**src/rtl/kronos_types.sv**
```systemverilog
// -----------------------------------------------------------------------------
// kronos_types
// Shared types and constants for the Kronos pipeline slice.
//   REG_ADDR_W : width of a register index (x0..x31)
//   REG_COUNT  : number of architectural integer registers
//   pipeIDEX_t : decoded instruction handed from ID to EX
//   ir_rd()    : destination-register field of a 32-bit instruction word
// -----------------------------------------------------------------------------
package kronos_types;

    localparam int REG_ADDR_W = 5;
    localparam int REG_COUNT  = 32;

    typedef struct packed {
        logic [31:0] pc;
        logic [31:0] ir;
        logic [31:0] op1;
        logic [31:0] op2;
        logic [3:0]  aluop;
        logic        regwr_alu;
        logic        load;
        logic        store;
        logic        illegal;
    } pipeIDEX_t;

    // Destination register index lives in ir[11:7] for every format that has one
    function automatic logic [REG_ADDR_W-1:0] ir_rd(input logic [31:0] ir);
        return ir[11:7];
    endfunction

endpackage

```
**src/rtl/kronos_idex_stage_scoreboard.sv**
```systemverilog
// -----------------------------------------------------------------------------
// kronos_scoreboard
// Tracks register write-backs that EX has accepted but not yet retired.
// Ports:
//   clk, rstz        : clock, asynchronous active-low reset
//   set_en, set_sel  : mark register set_sel as having a write outstanding
//   clr_en, clr_sel  : write-back of register clr_sel has arrived
//   busy_mask        : registered scoreboard, bit n = write to xn outstanding
// A set and a clear on the same index in one cycle leave the bit set, since
// the set belongs to a younger instruction than the retiring write. x0 is
// hard-wired to never look busy.
// -----------------------------------------------------------------------------
module kronos_scoreboard
    import kronos_types::*;
(
    input  logic                  clk,
    input  logic                  rstz,
    input  logic                  set_en,
    input  logic [REG_ADDR_W-1:0] set_sel,
    input  logic                  clr_en,
    input  logic [REG_ADDR_W-1:0] clr_sel,
    output logic [REG_COUNT-1:0]  busy_mask
);

    logic [REG_COUNT-1:0] busy_r;
    logic [REG_COUNT-1:0] busy_next_s;

    // Next scoreboard value: apply the clear first so a same-index set overrides it
    always_comb begin
        busy_next_s = busy_r;
        if (clr_en) begin
            busy_next_s[clr_sel] = 1'b0;
        end else begin
            busy_next_s = busy_next_s;
        end
        if (set_en && (set_sel != 5'd0)) begin
            busy_next_s[set_sel] = 1'b1;
        end else begin
            busy_next_s = busy_next_s;
        end
        busy_next_s[0] = 1'b0;
    end

    // Scoreboard register
    always_ff @(posedge clk or negedge rstz) begin
        if (!rstz) begin
            busy_r <= 32'd0;
        end else begin
            busy_r <= busy_next_s;
        end
    end

    assign busy_mask = busy_r;

endmodule

```
**src/rtl/kronos_idex_stage.sv**
```systemverilog
// -----------------------------------------------------------------------------
// kronos_idex_stage
// ID/EX pipeline register with a source-register hazard interlock.
// Ports:
//   clk, rstz                 : clock, asynchronous active-low reset
//   dec_payload               : decoded instruction (rd = ir[11:7])
//   dec_rs1/dec_rs2           : source register indices
//   dec_rs1_used/dec_rs2_used : instruction actually reads that source
//   dec_rd_wr                 : instruction writes rd back to the register file
//   dec_vld/dec_rdy           : decoder handshake (dec_rdy is combinational)
//   decode/decode_vld         : held instruction presented to EX
//   decode_rdy                : EX accepts the held instruction
//   flush                     : EX redirect; drops the held entry
//   regwr_en/regwr_sel        : EX register write-back strobe and index
//   busy_mask                 : outstanding write-backs, bit 0 always 0
//   stall                     : decoder has an instruction it cannot hand over
// A single entry, no skid buffer. The scoreboard bit for a destination is set
// when EX accepts the instruction, never on capture, so instructions that are
// flushed or never accepted (e.g. excepting ones) cannot leave a stale bit.
// -----------------------------------------------------------------------------
module kronos_idex_stage
    import kronos_types::*;
#(
    parameter bit EN_INTERLOCK = 1'b1
)(
    input  logic                  clk,
    input  logic                  rstz,
    input  pipeIDEX_t             dec_payload,
    input  logic [REG_ADDR_W-1:0] dec_rs1,
    input  logic [REG_ADDR_W-1:0] dec_rs2,
    input  logic                  dec_rs1_used,
    input  logic                  dec_rs2_used,
    input  logic                  dec_rd_wr,
    input  logic                  dec_vld,
    output logic                  dec_rdy,
    output pipeIDEX_t             decode,
    output logic                  decode_vld,
    input  logic                  decode_rdy,
    input  logic                  flush,
    input  logic                  regwr_en,
    input  logic [REG_ADDR_W-1:0] regwr_sel,
    output logic [REG_COUNT-1:0]  busy_mask,
    output logic                  stall
);

    pipeIDEX_t             decode_r;
    logic                  decode_vld_r;
    logic [REG_ADDR_W-1:0] held_rd_r;
    logic                  held_rd_wr_r;

    logic [REG_COUNT-1:0]  busy_mask_s;
    logic                  rs1_haz_s;
    logic                  rs2_haz_s;
    logic                  hazard_s;
    logic                  dec_rdy_s;
    logic                  capture_s;
    logic                  accept_s;
    logic                  sb_set_s;

    // Source hazards: a register is unsafe to read while its write is in the
    // scoreboard or while the held (not yet accepted) entry is about to write it.
    // The registered mask is used on purpose: a bit cleared this cycle still
    // stalls for one bubble because there is no write-to-read bypass in the RF.
    always_comb begin
        rs1_haz_s = 1'b0;
        rs2_haz_s = 1'b0;
        if (dec_rs1_used && (dec_rs1 != 5'd0)) begin
            rs1_haz_s = busy_mask_s[dec_rs1]
                     || (decode_vld_r && held_rd_wr_r && (held_rd_r == dec_rs1));
        end else begin
            rs1_haz_s = 1'b0;
        end
        if (dec_rs2_used && (dec_rs2 != 5'd0)) begin
            rs2_haz_s = busy_mask_s[dec_rs2]
                     || (decode_vld_r && held_rd_wr_r && (held_rd_r == dec_rs2));
        end else begin
            rs2_haz_s = 1'b0;
        end
    end

    // Interlock enable: forwarding builds still keep the scoreboard but never stall on it
    always_comb begin
        hazard_s = 1'b0;
        if (EN_INTERLOCK) begin
            hazard_s = rs1_haz_s || rs2_haz_s;
        end else begin
            hazard_s = 1'b0;
        end
    end

    // Handshake terms; flush blocks capture so a redirected stream is never latched
    always_comb begin
        dec_rdy_s = !flush && !hazard_s && (!decode_vld_r || decode_rdy);
        capture_s = dec_vld && dec_rdy_s;
        accept_s  = decode_vld_r && decode_rdy;
        sb_set_s  = accept_s && held_rd_wr_r && (held_rd_r != 5'd0);
    end

    // Entry valid flag and destination bookkeeping
    always_ff @(posedge clk or negedge rstz) begin
        if (!rstz) begin
            decode_vld_r <= 1'b0;
            held_rd_r    <= 5'd0;
            held_rd_wr_r <= 1'b0;
        end else if (capture_s) begin
            decode_vld_r <= 1'b1;
            held_rd_r    <= ir_rd(dec_payload.ir);
            held_rd_wr_r <= dec_rd_wr;
        end else if (flush || accept_s) begin
            decode_vld_r <= 1'b0;
        end else begin
            decode_vld_r <= decode_vld_r;
        end
    end

    // Payload register: only meaningful while decode_vld is high, so not reset
    always_ff @(posedge clk) begin
        if (capture_s) begin
            decode_r <= dec_payload;
        end else begin
            decode_r <= decode_r;
        end
    end

    kronos_scoreboard u_scoreboard (
        .clk       (clk),
        .rstz      (rstz),
        .set_en    (sb_set_s),
        .set_sel   (held_rd_r),
        .clr_en    (regwr_en),
        .clr_sel   (regwr_sel),
        .busy_mask (busy_mask_s)
    );

    assign dec_rdy    = dec_rdy_s;
    assign decode     = decode_r;
    assign decode_vld = decode_vld_r;
    assign busy_mask  = busy_mask_s;
    assign stall      = dec_vld && !dec_rdy_s && !flush;

endmodule

```
**config.mk**
```make
export PLATFORM = asap7
export DESIGN_NAME = kronos_idex_stage
export DESIGN_NICKNAME = d
export VERILOG_FILES = /design/src/rtl/kronos_types.sv /design/src/rtl/kronos_idex_stage_scoreboard.sv /design/src/rtl/kronos_idex_stage.sv
export SDC_FILE = /design/constraint.sdc
export NUM_CORES = 1
export LEC_CHECK = 0
export ABC_AREA = 1
export BUFFER_PORTS_ARGS = -buffer_cell BUFx2_ASAP7_75t_R
export CAP_MARGIN = 10
export CELL_PAD_IN_SITES_DETAIL_PLACEMENT = 0
export CELL_PAD_IN_SITES_GLOBAL_PLACEMENT = 1
export CORE_MARGIN = 1
export CORE_UTILIZATION = 44
export CORNER = TC
export DETAILED_ROUTE_END_ITERATION = 10
export GPL_ROUTABILITY_DRIVEN = 0
export MAX_ROUTING_LAYER = M5
export PLACE_DENSITY = 0.93
export SLEW_MARGIN = 25
export SYNTH_ARGS = -nofsm -noshare
export SYNTH_HDL_FRONTEND = slang
export SYNTH_HIERARCHICAL = 1
export SYNTH_MINIMUM_KEEP_SIZE = 0
export SYNTH_SLANG_ARGS = --single-unit
```
**constraint.sdc**
```tcl
# times in ps, capacitances in fF
create_clock -name clk -period 600 [get_ports clk]
set_input_delay 120 -clock clk [delete_from_list [all_inputs] [get_ports clk]]
set_output_delay 120 -clock clk [all_outputs]
set_load 1 [all_outputs]
```
### Word level (Yosys, flattened, before mapping)

Cells that the tools add are included.

| storage, ports and cells | value |
|---|---|
| flip-flop bits (word level) | 174 |
| input bits | 160 |
| output and inout port bits | 171 |

| cells by class | value |
|---|---|
| $lt $le $gt $ge | 6 |
| bitwise gates (word level) | 3 |
| eq/ne operators | 2 |
| mux-type cells | 14 |
| reductions and logical operators | 29 |

Operators with widths:

| operator | count |
|---|---|
| two-way mux 32 bit | 2 |
| bitwise AND 32 bit | 1 |
| inverter 32 bit | 1 |
| OR 32 bit | 1 |
| less-than comparator 5 x 6 -> 1 bit, second input constant | 4 |
| logical AND 1 bit | 16 |
| nonzero test 5 bit | 3 |
| binary-select mux 1 bit (select 5 bit) | 2 |
| demux 1 bit (select 5 bit) | 2 |
| == test 5 bit | 2 |
| greater-or-equal comparator 5 x 1 -> 1 bit, second input constant | 2 |
| two-way mux 1 bit | 8 |
| logical OR 1 bit | 5 |
| zero test 1 bit | 4 |
| nonzero test 2 bit | 1 |

### Longest topological paths before layout

| depth | value |
|---|---|
| word-level depth | 11 |
| depth in mapped cells | 16 |
| depth with buffers taken out | 13 |

### Hierarchy

Netlist, hierarchy kept.

By module, submodules not included:

| module | sequential area each (µm²) | area an instance (µm²) | times used | cells each |
|---|---|---|---|---|
| kronos_idex_stage | 42.311 | 114.103 | 1 | 946 |
| kronos_scoreboard | 11.751 | 27.921 | 1 | 202 |

### Worst setup path after synthesis

No wires, ideal clock.

| timing | value |
|---|---|
| kind | input to output |
| from | input dec_rs1[1] |
| to | output dec_rdy |
| arrival time | 335.4 ps |
| data required time | 480.0 ps |
| stages on the path | 12 |
| path slack | 144.6 ps |
| buffers on the path | 2 |
| cell sequence | BUFx6f -> INVx3 -> OAI21x1 -> OA21x2 -> AOI21x1 -> AND2x2 -> INVx1 -> AOI21x1 -> INVx1 -> AOI21x1 -> NOR2x2 -> BUFx3 |

| on the way | value |
|---|---|
| word-level cells in the longest chain between the ends | 8 |

RTL lines:

| item | line | text |
|---|---|---|
| start: declaration | kronos_idex_stage.sv:29 | `input logic [REG_ADDR_W-1:0] dec_rs1,` |
| binary-select mux 1 bit (select 5 bit) or == test 5 bit (tied branches) | kronos_idex_stage.sv:68, kronos_idex_stage.sv:69 |  |
| two-way mux 1 bit (implied by the code) or logical AND 1 bit (tied branches) | kronos_idex_stage.sv:68, kronos_idex_stage.sv:69 |  |
| logical OR 1 bit | kronos_idex_stage.sv:69 | `\|\| (decode_vld_r && held_rd_wr_r && (held_rd_r == dec_rs1));` |
| two-way mux 1 bit (*) | kronos_idex_stage.sv:67 | `if (dec_rs1_used && (dec_rs1 != 5'd0)) begin` |
| logical OR 1 bit (*) | kronos_idex_stage.sv:85 | `hazard_s = rs1_haz_s \|\| rs2_haz_s;` |
| zero test 1 bit (*) | kronos_idex_stage.sv:93 | `dec_rdy_s = !flush && !hazard_s && (!decode_vld_r \|\| decode_rdy);` |
| logical AND 1 bit (*) (2 in a row) | kronos_idex_stage.sv:93 |  |
| end: declaration | kronos_idex_stage.sv:35 | `output logic dec_rdy,` |

Mark *: on every way between the ends. The rest lies on a longest branch, timed or not. The select of a mux whose other input is x is not followed.

### Worst setup path after layout

| timing | value |
|---|---|
| from | input dec_rs2[1] |
| to | output stall |

| on the way | value |
|---|---|
| word-level cells in the longest chain between the ends | 11 |

RTL lines:

| item | line | text |
|---|---|---|
| start: declaration | kronos_idex_stage.sv:30 | `input logic [REG_ADDR_W-1:0] dec_rs2,` |
| binary-select mux 1 bit (select 5 bit) or == test 5 bit (tied branches) | kronos_idex_stage.sv:74, kronos_idex_stage.sv:75 |  |
| two-way mux 1 bit (implied by the code) or logical AND 1 bit (tied branches) | kronos_idex_stage.sv:74, kronos_idex_stage.sv:75 |  |
| logical OR 1 bit | kronos_idex_stage.sv:75 | `\|\| (decode_vld_r && held_rd_wr_r && (held_rd_r == dec_rs2));` |
| two-way mux 1 bit (*) | kronos_idex_stage.sv:73 | `if (dec_rs2_used && (dec_rs2 != 5'd0)) begin` |
| logical OR 1 bit (*) | kronos_idex_stage.sv:85 |  |
| zero test 1 bit (*) | kronos_idex_stage.sv:93 |  |
| logical AND 1 bit (*) (2 in a row) | kronos_idex_stage.sv:93 |  |
| zero test 1 bit (*) | kronos_idex_stage.sv:139 | `assign stall = dec_vld && !dec_rdy_s && !flush;` |
| logical AND 1 bit (*) (2 in a row) | kronos_idex_stage.sv:139 |  |
| end: declaration | kronos_idex_stage.sv:43 | `output logic stall` |

Marked as above.

==> impl_metrics.yaml <==
power:
  power.total_uw: 1237
  cellLeakagePower_uw: 0.1248
  peakVddDrop_mv: 2.800
  power_frac_comb_pct: 36.2
  p_int_uw: 795.6
  power.density_nw_per_um2: 7215
  p_sw_share_pct: 35.68
  pwr-share-seq_pct: 39.4
  power_frac_clock_pct: 24.4
  power.switching_uw: 441.4
clock_network:
  tritoncts: "done"
  htreeDepth: 4
  cts_setup_buffers: 0
  numCtsBuffers: 17
  cts_sinks: 174
  clockRootBuffer: "BUFx4"
  cts_buffer_depth: 2
  cts_hold_buf: 0
  cts_resized: 0
  clk_latency_ps: 87
  clkTransAtPathRegs_ps: 20
hold_path:
  min_path_cells: 3
  min_path_type: "in2reg"
  min_from: "dec_payload[48]"
finish:
  finalNonFillerCells: 1624
  syn_to_final_growth_pct: 20.74
  final_util_pct: 53.67
  fin_area_um2: 171.5
  num_antenna_cells: 0
  final_nets: 1639
  drive_above_1_share_pct: 28.08
synthesis:
  synthCells: 1148
  synthFlopType: "DFFHQNx1"
  ys_async_sr_fraction_pct: 21.84
  synth_cell_types: 35
  ys_warn_count: 33
  synthTopCellsByCount: "317 x NOR2x1, 203 x INVx1, 145 x AOI21x1"
  ys_seq_elements: 174
  syn_area_um2: 142.0
  avgSynthCellArea_um2: 0.1237
  synth_top_area_cell: "DFFHQNx1"
  synthTopCellsByArea: "DFFHQNx1 28%, NOR2x1 20%, AOI21x1 12%, DFFASRHQNx1 10%, OAI21x1 8.3%"
  synth-seq-area-share_pct: 38.07
  synth.top_cell.area_share_pct: 27.92
  yosysMostFrequentCell: "NOR2x1"
setup_path:
  criticalPathCategory: "in2out"
  r2r_cells: 12
  crit_fanout: 11
  required_ps: 480
  end_kind: "primary output"
  r2r-start: "u_scoreboard/busy_mask[6]"
  cp.arrival_ps: 414
  startpoint_type: "input port"
  crit_start: "dec_rs2[1]"
placement:
  dpl.hpwl_mm: 2.565
  numPortBuffers: 329
  dp_cells: 1592
  place_area_um2: 165.5
detailed_routing:
  dr_total_vias: 10200
  final_antenna_net_count: 0
  drt_wl_total_mm: 3.294
  avgViaCountPerCell: 6.281
  wl_per_cell_um: 2.028
  dr.pass1.iters: 4
  drtIter0Drc: 192
  drc_errors: 0
timing:
  max_freq_mhz: 1871
  hold_violations: 0
  rsz0062_at_grt: "false"
  slew_headroom_pct: 31.75
  worst-slew-pin-transition_ps: 218.4
  period_needed_ps: 534.4
  tns_ps: 0
  min_period_over_period_pct: 89.06
  maxSlewViolCount: 0
  setup_viol: 0
  fin_worst_skew_ps: 6.204
floorplanning:
  die_w_um: 19.97
  dieArea_um2: 398.6
  initial_core_util_pct: 44.46
  fp.dieH_um: 19.97
  io_pins: 331
  rows: 66
  core-area_um2: 319.5
job:
  cap_violations: 0
grt:
  grt_pass1_vias: 9675
  gr-total-overflow: 0
  grt_pass1_wl_mm: 5.108
  grt_max_degree: 81
  grtUsageTotal_pct: 13.09
outcome:
  run_status: "finished, final reports clean"
sequential cells by signal, indices dropped and copies added (netlist names):
signal	count
u_scoreboard/busy_mask	31
decode	136
decode_vld	1
held_rd_wr_r	1
held_rd_r	5
power by group through the flow:
stage                     Clock, µW  Combinational, µW  Sequential (µW)
after global placement            0                446              498
after detailed placement          0                450              499
after global routing            317                474              490
after floorplan                   0                316              496
final                           302                447              487
after CTS                       307                452              488
critical path: stages:
cell and delay (ps):
BUFx2 37, INVx2 46, OAI21x1 21, AOI21x1 18
NOR2x1 15, NOR2x1 14, OAI21x1 16, NAND3x1 22
AOI21x1 22, NAND2x1 23, AND3x1 29, BUFx2 22
cells in the final DEF (no fill, tap or decap), types with 8 or more instances in the layout:
| master | n |
|---|---|
| OA21x2 | 11 |
| NAND2x1 | 64 |
| DFFASRHQNx1 | 38 |
| NOR2x1 | 317 |
| OAI21x1 | 101 |
| TIEHIx1 | 38 |
| BUFx2 | 328 |
| AOI21x1 | 145 |
| NAND3x1 | 9 |
| BUFx10 | 17 |
| INVx1 | 203 |
| AND3x1 | 8 |
| DFFHQNx1 | 136 |
| XOR2x2 | 8 |
| INVx2 | 10 |
routing by layer:
layer  wire length (µm)  vias to the layer above  track usage [%]
M6                    0                        0                -
M7                    0                        -                -
M2                 1208                     5228            21.57
M1                    -                     4085                -
M4                  399                      220            5.269
M5                  228                        0            4.722
M3                 1458                      668            18.24
kinds of logic (layout without fill, tap and decap cells):
| logic type | Yosys count | after routing | share of synthesized area, % |
|---|---|---|---|
| DFF | 174 | 174 | 38.07 |
| and+or+nand+nor | 423 | 423 | 27.67 |
| AOI/OAI and AO/OA | 260 | 260 | 21.22 |
| buffers and inverters | 278 | 586 | 11.81 |
| other | 3 | 39 | 0.09239 |
| xor gates and xnor gates | 10 | 10 | 1.150 |
final timing paths:
kind | end | slack (ps)
max | stall | 66
min | decode[48] | 51
max reg2reg | decode[49] | 187
min reg2reg | u_scoreboard/busy_mask[25] | 55
max in group asynchronous | u_scoreboard/busy_mask[23] | 491
min in group asynchronous | u_scoreboard/busy_mask[26] | 59
cell type report:
type	instances	area [µm²]
clock buffer	22	4.272
clock inverter	10	1.662
fill	1705	148.0
inverter	215	9.608
multi-input combinational	693	71.06
sequential	174	54.06
tap	132	3.849
tie	39	1.706
timing repair buffer	339	25.25
stage by stage:
step,hold slack (ps),setup slack [ps]
final,51.39,65.63
after floorplan,54.89,144.6
after CTS,45.05,70.70
after detailed placement,56.50,72.29
after global routing,44.89,53.36
after global placement,56.00,74.80
(Power assumes the default switching activity.)
